[config.mk]
export PLATFORM = ihp-sg13g2
export DESIGN_NAME = md5_block_builder
export DESIGN_NICKNAME = d
export VERILOG_FILES = /design/src/rtl/md5_pkg.sv /design/src/rtl/md5_block_builder_bcd_counter.sv /design/src/rtl/md5_block_builder.sv
export SDC_FILE = /design/constraint.sdc
export NUM_CORES = 1
export LEC_CHECK = 0
export BUFFER_PORTS_ARGS = -buffer_cell sg13g2_buf_2
export CORE_UTILIZATION = 53
export CTS_BUF_LIST = sg13g2_buf_16
export DETAILED_ROUTE_END_ITERATION = 16
export GPL_TIMING_DRIVEN = 0
export PLACE_DENSITY = 0.82
export SYNTH_ARGS = -nofsm -noshare
export SYNTH_HDL_FRONTEND = slang
export SYNTH_SLANG_ARGS = --single-unit
export TNS_END_PERCENT = 50
[constraint.sdc]
create_clock -name clk -period 3.59 [get_ports clk]
set_clock_uncertainty 0.2 [all_clocks]
set_input_delay 0.5385 -clock clk [delete_from_list [all_inputs] [get_ports clk]]
set_output_delay 0.5385 -clock clk [all_outputs]
set_load 0.005 [all_outputs]
[src/rtl/md5_pkg.sv]
// Shared MD5 definitions: block geometry, byte/block types and MD5 message padding.
package md5_pkg;

    localparam int BLOCK_WIDTH   = 512;
    localparam int DIGEST_WIDTH  = 128;
    localparam int MSG_MAX_BYTES = 16;

    typedef logic [7:0]             byte_t;
    typedef logic [BLOCK_WIDTH-1:0] md5_block_t;

    typedef enum logic [1:0] {
        ST_IDLE = 2'd0,
        ST_RUN  = 2'd1,
        ST_HALT = 2'd2
    } state_t;

    // msg is left-justified (byte 0 in the MSBs); bytes at or beyond len are ignored.
    function automatic md5_block_t pad_block(input logic [MSG_MAX_BYTES*8-1:0] msg,
                                             input byte_t                      len);
        md5_block_t  blk;
        logic [63:0] bit_count;
        blk = '0;
        for (int i = 0; i < MSG_MAX_BYTES; i++) begin
            if (8'(i) < len) begin
                blk[BLOCK_WIDTH-1-8*i -: 8] = msg[MSG_MAX_BYTES*8-1-8*i -: 8];
            end else if (8'(i) == len) begin
                blk[BLOCK_WIDTH-1-8*i -: 8] = 8'h80;
            end
        end
        if (len == 8'(MSG_MAX_BYTES)) begin
            blk[BLOCK_WIDTH-1-8*MSG_MAX_BYTES -: 8] = 8'h80;
        end
        // Length field is little-endian in bytes 56..63.
        bit_count = {53'd0, len, 3'd0};
        for (int i = 0; i < 8; i++) begin
            blk[BLOCK_WIDTH-1-8*(56+i) -: 8] = bit_count[8*i +: 8];
        end
        return blk;
    endfunction

endpackage

[src/rtl/md5_block_builder_bcd_counter.sv]
// Decimal counter of DIGITS BCD digits plus a used-digit count, no leading zeros.
// Outputs show the value held after the current edge, so a consumer can register it in step.
module bcd_counter #(
    parameter int DIGITS = 8
) (
    input  logic                        clk,
    input  logic                        reset,
    input  logic                        clear,
    input  logic                        incr,
    output logic [DIGITS*4-1:0]         digits,
    output logic [$clog2(DIGITS+1)-1:0] digit_count,
    output logic                        carry_out
);
    localparam int            CW        = $clog2(DIGITS + 1);
    localparam logic [CW-1:0] COUNT_MAX = CW'(DIGITS);
    localparam logic [CW-1:0] COUNT_ONE = CW'(1);

    logic [DIGITS*4-1:0] digits_q, digits_d;
    logic [CW-1:0]       count_q, count_d;
    logic                all_nines;
    logic                ripple;

    always_ff @(posedge clk) begin
        if (reset) begin
            digits_q <= '0;
            count_q  <= COUNT_ONE;
        end else begin
            digits_q <= digits_d;
            count_q  <= count_d;
        end
    end

    always_comb begin
        all_nines = 1'b1;
        for (int i = 0; i < DIGITS; i++) begin
            if (CW'(i) < count_q && digits_q[4*i +: 4] != 4'd9) all_nines = 1'b0;
        end
    end

    always_comb begin
        digits_d  = digits_q;
        count_d   = count_q;
        carry_out = 1'b0;
        ripple    = 1'b0;
        if (clear) begin
            digits_d      = '0;
            digits_d[3:0] = 4'd1;
            count_d       = COUNT_ONE;
        end else if (incr) begin
            ripple = 1'b1;
            for (int i = 0; i < DIGITS; i++) begin
                if (ripple) begin
                    if (digits_q[4*i +: 4] == 4'd9) begin
                        digits_d[4*i +: 4] = 4'd0;
                    end else begin
                        digits_d[4*i +: 4] = digits_q[4*i +: 4] + 4'd1;
                        ripple             = 1'b0;
                    end
                end
            end
            // Digits above the count are zero, so an all-nines value grows by one digit.
            if (all_nines) begin
                if (count_q == COUNT_MAX) carry_out = 1'b1;
                else                      count_d   = count_q + COUNT_ONE;
            end
        end
    end

    assign digits      = digits_d;
    assign digit_count = count_d;

endmodule

[src/rtl/md5_block_builder.sv]
// Builds padded MD5 blocks for "<key><N>", N = 1, 2, ... and streams them to the engine.
//   state   | meaning
//   IDLE    | after reset, waiting for a key
//   RUN     | block for current N presented, valid high
//   HALT    | stopped on a filter hit or counter overflow; a new key restarts
module md5_block_builder #(
    parameter int BLOCK_WIDTH   = 512,
    parameter int KEY_MAX_BYTES = 8,
    parameter int DIGITS_MAX    = 8
) (
    input  logic                               clk,
    input  logic                               reset,
    input  logic                               key_valid,
    input  logic [KEY_MAX_BYTES*8-1:0]         key_data,
    input  logic [$clog2(KEY_MAX_BYTES+1)-1:0] key_length,
    input  logic                               stop,
    input  logic                               md5_block_ready,
    output logic                               md5_block_valid,
    output logic [BLOCK_WIDTH-1:0]             md5_block_data,
    output logic                               busy,
    output logic                               overflow
);
    localparam int KLW      = $clog2(KEY_MAX_BYTES + 1);
    localparam int CW       = $clog2(DIGITS_MAX + 1);
    localparam int MSG_BITS = md5_pkg::MSG_MAX_BYTES * 8;
    localparam int KEY_BITS = KEY_MAX_BYTES * 8;

    if (BLOCK_WIDTH != md5_pkg::BLOCK_WIDTH) begin : g_bad_width
        $error("md5_block_builder: BLOCK_WIDTH must be 512");
    end
    if (KEY_MAX_BYTES + DIGITS_MAX > md5_pkg::MSG_MAX_BYTES) begin : g_bad_msg
        $error("md5_block_builder: KEY_MAX_BYTES + DIGITS_MAX must not exceed 16");
    end

    md5_pkg::state_t        state_q, state_d;
    logic [KEY_BITS-1:0]    key_q, key_d;
    logic [KLW-1:0]         key_len_q, key_len_d;
    logic [BLOCK_WIDTH-1:0] block_q, block_d;
    logic                   overflow_q, overflow_d;

    logic                   key_ok, load, handshake;
    logic [DIGITS_MAX*4-1:0] cnt_digits;
    logic [CW-1:0]          cnt_count;
    logic                   cnt_carry;
    logic [KEY_BITS-1:0]    key_sel;
    logic [KLW-1:0]         key_len_sel;
    logic [MSG_BITS-1:0]    key_wide, msg;
    md5_pkg::byte_t         msg_len;
    logic [BLOCK_WIDTH-1:0] block_next;

    assign key_ok    = (key_length != '0) && (key_length <= KLW'(KEY_MAX_BYTES));
    assign load      = key_valid && key_ok && (state_q != md5_pkg::ST_RUN);
    assign handshake = (state_q == md5_pkg::ST_RUN) && md5_block_ready;

    bcd_counter #(.DIGITS(DIGITS_MAX)) u_counter (
        .clk        (clk),
        .reset      (reset),
        .clear      (load),
        .incr       (handshake),
        .digits     (cnt_digits),
        .digit_count(cnt_count),
        .carry_out  (cnt_carry)
    );

    // On a load the key comes straight from the ports, since key_q updates on the same edge.
    always_comb begin : msg_build
        int klen;
        int dcnt;
        key_sel     = load ? key_data : key_q;
        key_len_sel = load ? key_length : key_len_q;
        key_wide    = {key_sel, {(MSG_BITS-KEY_BITS){1'b0}}};
        klen        = int'(key_len_sel);
        dcnt        = int'(cnt_count);
        msg         = '0;
        for (int j = 0; j < md5_pkg::MSG_MAX_BYTES; j++) begin
            if (j < klen) begin
                msg[MSG_BITS-1-8*j -: 8] = key_wide[MSG_BITS-1-8*j -: 8];
            end else if (j < klen + dcnt) begin
                msg[MSG_BITS-1-8*j -: 8] = {4'h3, cnt_digits[4*(dcnt-1-(j-klen)) +: 4]};
            end
        end
        msg_len = 8'(klen + dcnt);
    end

    assign block_next = md5_pkg::pad_block(msg, msg_len);

    always_ff @(posedge clk) begin
        if (reset) begin
            state_q    <= md5_pkg::ST_IDLE;
            key_q      <= '0;
            key_len_q  <= '0;
            block_q    <= '0;
            overflow_q <= 1'b0;
        end else begin
            state_q    <= state_d;
            key_q      <= key_d;
            key_len_q  <= key_len_d;
            block_q    <= block_d;
            overflow_q <= overflow_d;
        end
    end

    always_comb begin : next_state
        state_d    = state_q;
        key_d      = key_q;
        key_len_d  = key_len_q;
        block_d    = block_q;
        overflow_d = overflow_q;
        case (state_q)
            md5_pkg::ST_IDLE, md5_pkg::ST_HALT: begin
                if (load) begin
                    state_d    = md5_pkg::ST_RUN;
                    key_d      = key_data;
                    key_len_d  = key_length;
                    block_d    = block_next;
                    overflow_d = 1'b0;
                end
            end
            md5_pkg::ST_RUN: begin
                if (handshake && cnt_carry) begin
                    state_d    = md5_pkg::ST_HALT;
                    overflow_d = 1'b1;
                end else begin
                    if (handshake) block_d = block_next;
                    if (stop)      state_d = md5_pkg::ST_HALT;
                end
            end
            default: state_d = md5_pkg::ST_IDLE;
        endcase
    end

    always_comb begin : outputs
        md5_block_valid = (state_q == md5_pkg::ST_RUN);
        busy            = (state_q == md5_pkg::ST_RUN);
        md5_block_data  = block_q;
        overflow        = overflow_q;
    end

endmodule

## Word-level counts from Yosys, hierarchy flattened

Index checks and enable logic that the tools add are counted.
Widths: inputs -> output; s select.

| cells by class | value |
|---|---|
| $add $sub $neg | 43 |
| $lt $le $gt $ge | 56 |
| equality and inequality tests | 41 |
| shift operators | 16 |
| muxes and demuxes | 137 |
| reduce and logical (&&, ||, !) cells | 21 |

Operator list:

| kind | number |
|---|---|
| $mux 512 | 3 |
| $pmux 512 s2 | 1 |
| $shiftx 32x32->4 | 15 |
| $mux 8 | 41 |
| $lt 5x32->1 const A | 8 |
| $mux 6 | 23 |
| $lt 4x32->1 const A | 4 |
| $sub 5x5->6 | 16 |
| $mux 4 | 20 |
| $lt 3x32->1 const A | 2 |
| $mux 32 | 2 |
| $mux 64 | 1 |
| $mux 1 | 41 |
| $eq 4x5->1 const A | 8 |
| $lt 4x5->1 const A | 8 |
| $sub 4x4->5 const A | 8 |
| $add 4x1->4 const B | 9 |
| $eq 4x4->1 const B | 9 |
| $lt 1x32->1 const A | 1 |
| $lt 2x32->1 const A | 1 |
| $lt 3x4->1 const A | 8 |
| $ne 4x4->1 const B | 8 |
| $shiftx 32x8->4 | 1 |
| $lt 4x4->1 const A | 7 |
| other kinds (32) | 69 |

| word-level totals | value |
|---|---|
| register bits after elaboration | 619 |
| input bits | 73 |
| output and inout port bits | 515 |
| logic and storage cells | 321 |

## Logic depth before layout (Yosys ltp)

Gate-level depths: netlist of run 1.

| depth | value |
|---|---|
| depth after elaboration | 33 |
| mapped depth | 20 |
| depth with buffers taken out | 12 |

## By module

Synthesis of run 1 repeated with hierarchy kept, for this count alone.

| unflattened totals | value |
|---|---|
| cells, all modules | 2130 |
| area, all modules | 28587.5 um^2 |

By module, submodules not included:

| module | instances | cells an instance | area an instance (um^2) | sequential area each (um^2) |
|---|---|---|---|---|
| md5_block_builder | 1 | 1835 | 24349.2 | 9209.9 |
| bcd_counter | 1 | 295 | 4238.3 | 1763.6 |

## Worst setup path after synthesis of run 1

OpenSTA, ideal clock, no wires.

| timing path | value |
|---|---|
| kind | input-to-reg |
| from | input md5_block_ready |
| to | register block_q[450], in the netlist md5_block_data[450] |
| library setup time | 0.122 ns |
| arrival | 2.590 ns |
| data required time | 3.268 ns |
| path slack | 0.678 ns |
| stages | 19 |
| path buffers | 8 |
| cells stage by stage | buf_2 -> nand3b_1 -> buf_2 -> or4_1 -> o21ai_1 -> buf_4 -> nand4_1 -> buf_2 -> a221oi_1 -> buf_2 -> nor4_2 -> buf_8 -> or2_1 -> a221oi_1 -> buf_4 -> buf_8 -> mux4_1 -> a221oi_1 -> nor2_1 |

| on the way | value |
|---|---|
| word-level cells in the longest chain between the ends | 12 |
| elaborated cells on any way between the ends | 24 |
| classes of those cells | add/sub: 3; order compare: 2; eq/ne: 2; shift: 1; mux: 13; reduce/logical: 3 |

Ends and longest elaborated chain:

| what | RTL line | RTL |
|---|---|---|
| from (decl) | md5_block_builder.sv:17 | `input logic md5_block_ready,` |
| $logic_and 1x1->1 (*) | md5_block_builder.sv:53 | `assign handshake = (state_q == md5_pkg::ST_RUN) && md5_block_ready;` |
| $mux 4 | md5_block_builder_bcd_counter.sv:49 | `end else if (incr) begin` |
| $mux 4 | md5_block_builder_bcd_counter.sv:45 | `if (clear) begin` |
| $sub 4x1->5 | md5_block_builder.sv:79 | `msg[MSG_BITS-1-8*j -: 8] = {4'h3, cnt_digits[4*(dcnt-1-(j-klen)) +: 4]};` |
| $sub 5x5->6 | md5_block_builder.sv:79 |  |
| $shiftx 32x32->4 | md5_block_builder.sv:79 |  |
| $mux 6 | md5_block_builder.sv:78 | `end else if (j < klen + dcnt) begin` |
| $mux 8 | md5_block_builder.sv:76 | `if (j < klen) begin` |
| $mux 8 | md5_pkg.sv:24 | `if (8'(i) < len) begin` |
| $mux 512 | md5_block_builder.sv:124 | `if (handshake) block_d = block_next;` |
| $mux 512 | md5_block_builder.sv:120 | `if (handshake && cnt_carry) begin` |
| $pmux 512 s2 | md5_block_builder.sv:109 | `case (state_q)` |
| to (signal assigned) | md5_block_builder.sv:98 | `block_q <= block_d;` |
| to (decl) | md5_block_builder.sv:38 | `logic [BLOCK_WIDTH-1:0] block_q, block_d;` |

Mark *: on every way between the ends. The rest lies on a longest branch, timed or not. The select of a mux whose other input is x is not followed.
A chain may end at the register's enable or synchronous reset.

## Worst setup path after layout of run 1

| timing path | value |
|---|---|
| from | input md5_block_ready |
| to | register block_q[508], in the netlist md5_block_data[508] |

| on the way | value |
|---|---|
| word-level cells in the longest chain between the ends | 11 |
| elaborated cells on any way between the ends | 19 |
| classes of those cells | add/sub: 1; order compare: 2; eq/ne: 2; mux: 11; reduce/logical: 3 |

Ends and longest elaborated chain:

| what | RTL line |
|---|---|
| $logic_and 1x1->1 (*) | md5_block_builder.sv:53 |
| $mux 4 | md5_block_builder_bcd_counter.sv:49 |
| $mux 4 | md5_block_builder_bcd_counter.sv:45 |
| $add 4x4->5 | md5_block_builder.sv:78, md5_block_builder.sv:82 |
| $lt 1x32->1 | md5_pkg.sv:24, md5_block_builder.sv:78 |
| $mux 6 | md5_block_builder.sv:78 |
| $mux 8 | md5_block_builder.sv:76 |
| $mux 8 | md5_pkg.sv:24 |
| $mux 512 | md5_block_builder.sv:124 |
| $mux 512 | md5_block_builder.sv:120 |
| $pmux 512 s2 | md5_block_builder.sv:109 |

Marked as above.

==> results.py, run 1 <==
metrics = {
    "critical_path": {
        "reg2reg_to": "md5_block_data[508]",
        "reg2reg_slack_ps": 120,
        "cpPeakStageDelay_ps": 200,
        "worst_path_max_delay_cell": "or4_1",
        "crit_path_frequent_cell": "buf_4",
        "cp-end-kind": "flip-flop",
        "path_max_fanout": 8,
        "startpoint": "md5_block_ready",
        "cp_cell_sequence": "buf_4 -> nand3b_1 -> buf_4 -> or4_1 -> o21ai_1 -> buf_4 -> buf_4 -> nand4_1 -> buf_2 -> a221oi_1 -> buf_2 -> nor4_2 -> buf_8 -> buf_2 -> xnor2_1 -> a221oi_1 -> buf_4 -> buf_4 -> buf_8 -> buf_4 -> or3_1 -> buf_1 -> nand3_1 -> a21oi_1",
        "worst_ep_required_time_ps": 3510,
        "critPathTopFamily": "buffers and inverters",
        "worstSetupStartpointType": "primary input",
        "cp.arrival_ps": 3440,
        "reg2regPathDepth": 25,
        "crit_type": "primary input to flip-flop",
        "crit_buf_inv": 13,
        "r2r_start": "state_q[0]",
    },
    "power_and_ir_drop": {
        "peakVddDrop_v": 0.004162,
        "p_total_mw": 6.901,
        "p_sw_frac": 0.2279,
        "p_sw_mw": 1.573,
        "p_clk_frac": 0.303,
        "power_frac_comb": 0.185,
        "p_int_mw": 5.327,
        "seqPwrFrac": 0.512,
        "cellPowerDensity_mw_per_mm2": 175.3,
        "p_leak_nw": 1316,
    },
    "yosys": {
        "synthFlopType": "dfrbpq_1",
        "yosysTopAreaCell": "dfrbpq_1",
        "yosysMostFrequentCell": "buf_1",
        "synthCells": 2288,
        "ys_seq_elements": 224,
        "synth_top_area_frac": 0.3606,
        "ys_top_cells_by_area": "dfrbpq_1 (36%), buf_1 (13%), nand2_1 (7.7%)",
        "syn_area_mm2": 0.03043,
        "synth_common_cells": "buf_1 (536), nand2_1 (323), dfrbpq_1 (224)",
        "synth_warnings": 1,
        "ys_types": 39,
        "syn-mean-instance-area_um2": 13.30,
        "ys_seq_area_frac": 0.3606,
    },
    "flow_run": {
        "maxCapViolations": 0,
    },
    "finish": {
        "multiInputGateArea_mm2": 0.01424,
        "drive_gt1_frac": 0.1219,
        "final_nets": 3340,
        "nFillCells": 2806,
        "areaGrowthSynthToFinish_pct": 29.36,
        "final_area_mm2": 0.03937,
        "final_cells": 3265,
        "area.sequential_mm2": 0.01097,
        "diodes": 0,
    },
    "outcome": {
        "outcome": "complete, no violations",
    },
    "routing": {
        "remaining_drc_errors": 0,
        "wl_per_cell_um": 31.67,
        "wl_metal2_mm": 43.26,
        "dr.pass1.iters": 5,
        "viasPerCell": 5.735,
        "drtAntennaViolNets": 0,
        "wl_metal4_mm": 10.68,
        "finalWirelength_mm": 103.4,
        "metal3_length_mm": 48.47,
        "route.vias.total": 18730,
        "first_iter_violations": 1893,
    },
    "global_routing": {
        "grt_max_degree": 9,
        "grt_use_total": 0.1721,
        "gr-total-overflow": 0,
        "grt_pass1_vias": 18070,
        "antenna_found_initial": 0,
        "grt_pass1_wl_mm": 146.8,
    },
    "timing": {
        "fmax_mhz": 284.2,
        "tightest_slew_ps": 381.6,
        "setup_tns_ps": 0,
        "period_needed_ps": 3518,
        "setup_viol": 0,
        "slew_viol_final": 0,
        "drv_fanout": 0,
        "holdWs_ps": 79.93,
        "fin_crit_sh": 0.9800,
        "max_slew_margin": 0.8478,
        "hold_violations": 0,
    },
    "placement": {
        "placed_area_mm2": 0.03750,
        "dp.cells": 3213,
        "dp_hpwl_mm": 87.32,
        "globalplace.congestion": 0.6639,
        "port_buffers": 195,
    },
    "clock_network": {
        "clock_latency_ps": 260,
        "clkSlewWorstSetupHoldPaths_ps": 20,
        "cts_inserted_buffers": 33,
        "cts_max_level": 2,
        "cts_hold_buf": 0,
        "cts_tree": "done",
        "cts_buffer_depth": 3,
        "cts_root_buf": "buf_16",
        "cts.sinks": 224,
    },
    "min_path": {
        "worstHoldEndpoint": "md5_block_data[400]",
        "worstHoldStart": "md5_block_data[400]",
        "hold_depth": 2,
        "worst_hold_path_type": "flip-flop to flip-flop",
    },
    "die": {
        "dieArea_mm2": 0.07542,
        "die_w_um": 274.6,
        "die_h_um": 274.6,
        "ios": 588,
        "taps": 0,
        "start_util": 0.5346,
        "coreArea_mm2": 0.05693,
        "rows": 63,
    },
}
-- per-stage QoR --
stage | utilization | worst slack [ps]
CTS | 0.6870 | 1.463
detailed placement | 0.6587 | -818.6
finish | 0.6915 | 71.64
global route | 0.6915 | -37.44
floorplan | - | 677.7
global placement | 0.6432 | 141.2
-- cells by family after synthesis --
logic type	share of synthesized area
simple gates	0.2099
buf+inv	0.1717
compound gates	0.1552
flops	0.3606
mux	0.08169
xor+xnor	0.02051
other cells	0.0004770
-- worst register-to-register path: stages, from the launching register on --
cell and delay (ps):
dfrbpq_1 170, buf_2 100, nand2b_2 80, inv_1 70
buf_4 120, buf_4 130, nor2_1 50, buf_2 100
buf_2 140, and2_1 90, buf_2 110, buf_2 150
buf_2 160, buf_2 140, buf_4 120, buf_2 120
buf_4 120, a221oi_1 210, buf_4 150, buf_4 130
buf_8 100, buf_4 110, or3_1 170, buf_1 110
nand3_1 90, a21oi_1 90
-- registers in the layout, summed over array words and instances (netlist names) --
| name | count |
|---|---|
| state_q | 2 |
| key_len_q | 4 |
| u_counter.count_q | 4 |
| key_q | 64 |
| u_counter.digits_q | 32 |
| overflow | 1 |
| md5_block_data | 117 |
-- power groups by stage --
stage / Clock [mW] / Combinational (mW) / Sequential, mW
floorplan: 0 / 0.749 / 3.55
global placement: 0 / 1.04 / 3.56
detailed placement: 0 / 1.14 / 3.56
CTS: 2.08 / 1.16 / 3.53
global route: 2.17 / 1.35 / 3.54
finish: 2.09 / 1.27 / 3.53
-- per-layer routing --
| metal | share of wire | track usage | vias up |
|---|---|---|---|
| Metal2 | 0.42 | 0.3822 | 8508 |
| Metal4 | 0.10 | 0.02301 | 86 |
| Metal5 | 0.0095 | 0.002533 | - |
| Metal3 | 0.47 | 0.2909 | 1322 |
| Metal1 | - | - | 8810 |
-- area by class of cell --
class | count | share of cell area
Multi-Input combinational cell | 1399 | 0.3619
Sequential cell | 224 | 0.2788
Buffer | 635 | 0.1293
Tie cell | 610 | 0.1125
Timing Repair Buffer | 336 | 0.07568
Clock buffer | 33 | 0.03803
Inverter | 28 | 0.003872
-- worst max-delay path by stage --
stage / to / slack (ps) / cells after the start
after floorplan: md5_block_data[450] / 680 / 19
after global placement: md5_block_data[495] / 140 / 17
after detailed placement: md5_block_data[495] / -820 / 23
after CTS: md5_block_data[509] / 1 / 23
after global routing: md5_block_data[509] / -40 / 23
final: md5_block_data[508] / 70 / 24
-- layout by cell type (no fill, tap or decap), types with 78 or more instances in the layout --
master / netlist / layout
o21ai_1: 151 / 151
buf_2: 57 / 281
tiehi: 1 / 224
buf_1: 536 / 628
dfrbpq_1: 224 / 224
mux2_1: 116 / 116
a21oi_1: 197 / 195
nand3_1: 78 / 78
nor2_1: 140 / 136
nand2_1: 323 / 323
tielo: 1 / 386
-- timing repair --
action                     4_1_cts  5_1_grt
gates cloned                     0        0
pin swaps                        5       17
setup buffers                    3       16
setup endpoints to repair      145      138
gates resized for setup         38       31
Power figures use the tool's default switching activity.
==> run 2: changes to the inputs <==
--- a/config.mk
+++ b/config.mk
@@ -5,6 +5,7 @@
 export SDC_FILE = /design/constraint.sdc
 export NUM_CORES = 1
 export LEC_CHECK = 0
+export ABC_AREA = 1
 export BUFFER_PORTS_ARGS = -buffer_cell sg13g2_buf_2
 export CORE_UTILIZATION = 53
 export CTS_BUF_LIST = sg13g2_buf_16
==> results.py, run 2 <==
metrics = {
    "critical_path": {
        "cp-end-kind": "flip-flop",
        "worstSetupStartpointType": "primary input",
        "reg2regPathDepth": 21,
        "r2r_start": "state_q[0]",
        "cpPeakStageDelay_ps": 240,
        "cp_cell_sequence": "buf_2 -> or3_1 -> xnor2_1 -> nand2_1 -> buf_4 -> buf_2 -> buf_1 -> buf_2 -> nor2_1 -> inv_1 -> nand2_1 -> nand2_1 -> buf_1 -> buf_1 -> buf_1 -> buf_1 -> buf_4 -> buf_1 -> buf_1 -> nand2_1 -> a21oi_1",
        "reg2reg_to": "md5_block_data[442]",
        "reg2reg_slack_ps": 280,
        "crit_type": "primary input to flip-flop",
        "worst_path_max_delay_cell": "buf_1",
        "cp.arrival_ps": 3410,
        "worst_ep_required_time_ps": 3510,
        "crit_path_frequent_cell": "buf_1",
        "path_max_fanout": 8,
    },
    "die": {
        "rows": 59,
        "ios": 588,
        "taps": 0,
        "die_w_um": 261.8,
        "start_util": 0.5405,
        "die_h_um": 261.8,
        "dieArea_mm2": 0.06852,
        "coreArea_mm2": 0.05042,
    },
    "yosys": {
        "ys_seq_elements": 224,
        "ys_seq_area_frac": 0.4027,
        "syn-mean-instance-area_um2": 12.07,
        "ys_types": 36,
        "yosysMostFrequentCell": "buf_1",
        "yosysTopAreaCell": "dfrbpq_1",
        "synth_top_area_frac": 0.4027,
        "synth_warnings": 1,
        "ys_top_cells_by_area": "dfrbpq_1 (40%), buf_1 (13%), nand2_1 (10%)",
        "syn_area_mm2": 0.02725,
        "synthFlopType": "dfrbpq_1",
        "synthCells": 2257,
        "synth_common_cells": "buf_1 (489), nand2_1 (379), a21oi_1 (255)",
    },
    "min_path": {
        "worstHoldEndpoint": "key_q[55]",
        "hold_depth": 2,
        "worst_hold_path_type": "flip-flop to flip-flop",
        "worstHoldStart": "key_q[55]",
    },
    "finish": {
        "drive_gt1_frac": 0.1047,
        "layout_common_cells": "buf_1 (585), tielo (386), nand2_1 (379), a21oi_1 (254), buf_2 (228)",
        "areaGrowthSynthToFinish_pct": 31.66,
        "final_nets": 3285,
        "diodes": 0,
        "largest_reg_flops": 117,
        "layout_commonest_cell": "buf_1",
    },
    "global_routing": {
        "grt_use_total": 0.1709,
        "gr-total-overflow": 0,
        "grt_pass1_vias": 16360,
        "antenna_found_initial": 0,
        "grt_max_degree": 9,
        "grt_pass1_wl_mm": 131.4,
    },
    "timing": {
        "holdWs_ps": 90.46,
        "fmax_mhz": 286.5,
        "hold_violations": 0,
        "slew_viol_final": 0,
        "drv_fanout": 0,
        "tightest_slew_ps": 472.1,
        "max_slew_margin": 0.8117,
        "fin_crit_sh": 0.9723,
        "rsz0062_at_grt": "true",
        "setup_viol": 0,
        "period_needed_ps": 3490,
    },
    "power_and_ir_drop": {
        "p_leak_nw": 1097,
        "cellPowerDensity_mw_per_mm2": 200.7,
        "peakVddDrop_v": 0.007735,
        "p_total_mw": 7.202,
    },
    "routing": {
        "dr.pass1.iters": 5,
        "route.vias.total": 17350,
        "wl_per_cell_um": 28.68,
        "viasPerCell": 5.403,
        "remaining_drc_errors": 0,
        "drtAntennaViolNets": 0,
        "finalWirelength_mm": 92.07,
        "first_iter_violations": 1565,
    },
    "clock_network": {
        "cts_tree": "done",
        "cts_root_buf": "buf_16",
        "cts_hold_buf": 0,
        "cts_inserted_buffers": 33,
        "clkSlewWorstSetupHoldPaths_ps": 30,
        "clock_latency_ps": 260,
        "cts_buffer_depth": 3,
        "cts_max_level": 2,
        "cts.sinks": 224,
    },
    "placement": {
        "port_buffers": 200,
        "globalplace.congestion": 0.7106,
        "dp_hpwl_mm": 78.71,
    },
    "flow_run": {
        "maxCapViolations": 0,
    },
    "outcome": {
        "outcome": "complete, no violations",
    },
}
## run 2: cell types whose count changed after synthesis, moves of 43 or more
cell / before / now
inv_1: 28 / 173
mux2_1: 116 / 0
o21ai_1: 151 / 216
a21oi_1: 197 / 255
nand2_1: 323 / 379
nor2_1: 140 / 192
buf_1: 536 / 489
a21o_1: 47 / 2
buf_2: 57 / 14
## run 2: per-layer routing
layer | vias to the layer above | wire (um) | global-route usage | share of wire
Metal1 | 8350 | - | - | -
Metal2 | 7881 | 41390 | 0.4049 | 0.45
Metal3 | 1070 | 41610 | 0.2757 | 0.45
Metal4 | 44 | 8676 | 0.01693 | 0.094
Metal5 | - | 389 | 0.0003015 | 0.0042
## run 2: worst max path at each step
| stage | from | to | slack (ps) | cells after the start |
|---|---|---|---|---|
| after global placement | key_length[0] | md5_block_data[433] | -50 | 17 |
| after global routing | key_length[0] | md5_block_data[408] | -30 | 23 |
| after detailed placement | key_length[0] | md5_block_data[459] | -510 | 19 |
| final | key_length[0] | md5_block_data[442] | 100 | 21 |
| after floorplan | key_length[0] | md5_block_data[475] | 960 | 21 |
| after CTS | key_length[0] | md5_block_data[383] | 6 | 20 |
## run 2: timing repair
| action | in CTS | in global routing |
|---|---|---|
| setup endpoints to repair | 71 | 82 |
| setup buffers | 1 | 6 |
| resized for setup | 8 | 14 |
| pin swaps | 1 | 7 |
| cloned | 0 | 0 |
## run 2: critical path: cells and delay by family
family / cells / cell delay, ps
buffers and inverters: 13 / 2110
AO/OA/AOI/OAI: 1 / 90
XOR/XNOR: 1 / 110
AND/OR/NAND/NOR: 6 / 550
## run 2: per-stage QoR
| stage | setup slack, ps | cells | utilization | area, um^2 | TNS [ps] |
|---|---|---|---|---|---|
| after floorplan | 961.3 | 2865 | - | 31660 | 0 |
| after global placement | -50.95 | 3065 | 0.6640 | 33480 | -183.6 |
| after detailed placement | -509.8 | 3170 | 0.6791 | 34240 | -30840 |
| after CTS | 5.874 | 3204 | 0.7093 | 35760 | 0 |
| after global routing | -30.01 | 3210 | 0.7116 | 35880 | -30.01 |
| final | 99.56 | 3210 | 0.7116 | 35880 | 0 |
## run 2: layout make-up
cell class                      count  area, um^2
Buffer                            511        3821
Clock buffer                       33        1497
Fill cell                        2473       14540
Inverter                          189        1069
Multi-Input combinational cell   1331       11420
Sequential cell                   224       10970
Tie cell                          610        4427
Timing Repair Buffer              312        2674
## run 2: cells by family (layout without fill, tap and decap cells)
kind of cell	after synthesis	in the layout	share of synthesized area
compound gates	504	504	0.1721
simple gates	811	811	0.2370
flops	224	224	0.4027
buf+inv	700	1045	0.1792
other cells	2	610	0.0005326
xor+xnor	16	16	0.008522
## run 2: power breakdown
part / internal, mW / total (mW) / switching (mW)
sequential: 3.57 / 3.62 / 0.0525
clock: 1.34 / 2.09 / 0.752
combinational: 0.490 / 1.49 / 0.998
==> run 3: changes to the inputs <==
--- a/config.mk
+++ b/config.mk
@@ -5,13 +5,12 @@
 export SDC_FILE = /design/constraint.sdc
 export NUM_CORES = 1
 export LEC_CHECK = 0
-export ABC_AREA = 1
 export BUFFER_PORTS_ARGS = -buffer_cell sg13g2_buf_2
 export CORE_UTILIZATION = 53
 export CTS_BUF_LIST = sg13g2_buf_16
 export DETAILED_ROUTE_END_ITERATION = 16
 export GPL_TIMING_DRIVEN = 0
-export PLACE_DENSITY = 0.82
+export PLACE_DENSITY = 0.8
 export SYNTH_ARGS = -nofsm -noshare
 export SYNTH_HDL_FRONTEND = slang
 export SYNTH_SLANG_ARGS = --single-unit
==> results.py, run 3 (synthesis gave the netlist of run 1 again) <==
metrics = {
    "routing": {
        "wl_per_cell_um": 31.94,
        "finalWirelength_mm": 103.9,
        "drtAntennaViolNets": 0,
        "viasPerCell": 5.748,
        "metal3_length_mm": 48.28,
        "dr.pass1.iters": 5,
        "route.vias.total": 18690,
        "first_iter_violations": 2051,
        "wl_metal2_mm": 43.88,
        "remaining_drc_errors": 0,
        "top_layer_used": "Metal5",
        "wl_metal4_mm": 10.34,
    },
    "timing": {
        "slew_viol_final": 0,
        "setup_viol": 0,
        "hold_violations": 0,
        "tightest_slew_ps": 382.2,
        "holdWs_ps": 82.96,
        "fin_crit_sh": 0.9753,
        "max_slew_margin": 0.8476,
        "timing.final.ws_setup_ps": 88.70,
        "setup_tns_ps": 0,
        "period_needed_ps": 3501,
        "drv_fanout": 0,
        "fmax_mhz": 285.6,
    },
    "finish": {
        "area.sequential_mm2": 0.01097,
        "drive_gt1_frac": 0.1239,
        "largest_reg_flops": 117,
        "layout_common_cells": "buf_1 (610), tielo (386), nand2_1 (323), buf_2 (285)",
        "final_util": 0.6902,
        "final_cells": 3252,
        "multiInputGateArea_mm2": 0.01425,
        "layout_commonest_cell": "buf_1",
        "final_nets": 3327,
        "diodes": 0,
        "areaGrowthSynthToFinish_pct": 29.10,
        "final_area_mm2": 0.03929,
        "nFillCells": 2851,
    },
    "clock_network": {
        "cts_hold_buf": 0,
        "cts_buffer_depth": 3,
        "cts_tree": "done",
        "clock_latency_ps": 260,
        "cts_root_buf": "buf_16",
        "cts.sinks": 224,
        "clkSlewWorstSetupHoldPaths_ps": 20,
        "cts_inserted_buffers": 33,
        "cts_max_level": 2,
    },
    "outcome": {
        "outcome": "complete, no violations",
    },
    "global_routing": {
        "grt_pass1_wl_mm": 146.6,
        "grt_use_total": 0.1728,
        "antenna_found_initial": 0,
        "grt_max_degree": 9,
        "grt_pass1_vias": 17920,
        "gr-total-overflow": 0,
    },
    "die": {
        "coreArea_mm2": 0.05693,
        "die_w_um": 274.6,
        "ios": 588,
        "die_h_um": 274.6,
        "start_util": 0.5346,
        "rows": 63,
        "taps": 0,
        "dieArea_mm2": 0.07542,
    },
    "critical_path": {
        "worstSetupPathDepth": 24,
        "cp-end-kind": "flip-flop",
        "crit_buf_inv": 14,
        "crit_type": "primary input to flip-flop",
        "crit_path_frequent_cell": "buf_4",
        "cp.arrival_ps": 3410,
        "critPathTopFamily": "buffers and inverters",
        "worstSetupStartpointType": "primary input",
        "path_max_fanout": 8,
        "cp_cell_sequence": "buf_2 -> nand3b_1 -> buf_4 -> or4_1 -> o21ai_1 -> buf_4 -> buf_2 -> nand4_1 -> buf_2 -> a221oi_1 -> buf_2 -> buf_4 -> or3_1 -> buf_2 -> buf_4 -> buf_4 -> buf_4 -> buf_4 -> buf_8 -> buf_4 -> a221oi_1 -> nor2_1 -> a22oi_1 -> o21ai_1",
        "worst_ep_required_time_ps": 3500,
        "cpPeakStageDelay_ps": 210,
        "worst_path_max_delay_cell": "or4_1",
        "reg2regPathDepth": 24,
    },
    "power_and_ir_drop": {
        "p_total_mw": 6.908,
        "cellPowerDensity_mw_per_mm2": 175.8,
        "p_leak_nw": 1312,
        "peakVddDrop_v": 0.006164,
    },
    "min_path": {
        "worst_hold_path_type": "flip-flop to flip-flop",
        "hold_depth": 2,
    },
    "placement": {
        "placed_area_mm2": 0.03750,
        "dp.cells": 3213,
        "place_ws_ps": -691.2,
        "port_buffers": 195,
        "dp_hpwl_mm": 88.02,
        "globalplace.congestion": 0.6658,
    },
    "flow_run": {
        "maxCapViolations": 0,
    },
}
## run 3: cell count changes in the layout (fill, tap and decap cells not counted), sizes merged, moves of 26 or more
| cell | previous run | this run |
|---|---|---|
| a221oi | 10 | 39 |
| xnor2 | 10 | 36 |
| inv | 189 | 28 |
| buf | 856 | 991 |
| a21o | 2 | 47 |
| mux2 | 0 | 116 |
| o21ai | 216 | 151 |
| a21oi | 260 | 200 |
| nor2b | 51 | 21 |
| nand2 | 401 | 323 |
| and2 | 6 | 38 |
| nor2 | 202 | 144 |
## run 3: report_power, final
group / total (mW) / switching (mW) / internal [mW]
Clock: 2.09 / 0.754 / 1.34
Combinational: 1.28 / 0.789 / 0.493
Sequential: 3.53 / 0.0360 / 3.50
## run 3: cell type report
| cell class | count | area share |
|---|---|---|
| Multi-Input combinational cell | 1399 | 0.3626 |
| Sequential cell | 224 | 0.2793 |
| Buffer | 635 | 0.1296 |
| Tie cell | 610 | 0.1127 |
| Timing Repair Buffer | 323 | 0.07380 |
| Clock buffer | 33 | 0.03810 |
| Inverter | 28 | 0.003879 |
## run 3: timing repair
| action | 4_1_cts | 5_1_grt |
|---|---|---|
| setup buffers | 2 | 4 |
| setup endpoints to repair | 150 | 155 |
| pin swaps | 2 | 11 |
| resized for setup | 37 | 41 |
## run 3: path summary, 6_finish.rpt
check	from	endpoint	slack, ps
worst min-delay path	md5_block_data[409]	md5_block_data[409]	80
worst max-delay path	md5_block_ready	md5_block_data[473]	90
worst min register to register	md5_block_data[409]	md5_block_data[409]	80
worst max register to register	state_q[0]	key_q[52]	150
## run 3: layer usage
metal | up-vias | global-route usage
Metal3 | 1314 | 0.2924
Metal4 | 136 | 0.02313
Metal2 | 8439 | 0.3844
Metal5 | - | 0.001764
Metal1 | 8802 | -
## run 3: worst min-delay path, delay by kind of cell, from the launching register on
family          cells  cell delay [ps]
simple gates        1               40
flops               1              170
compound gates      1               40
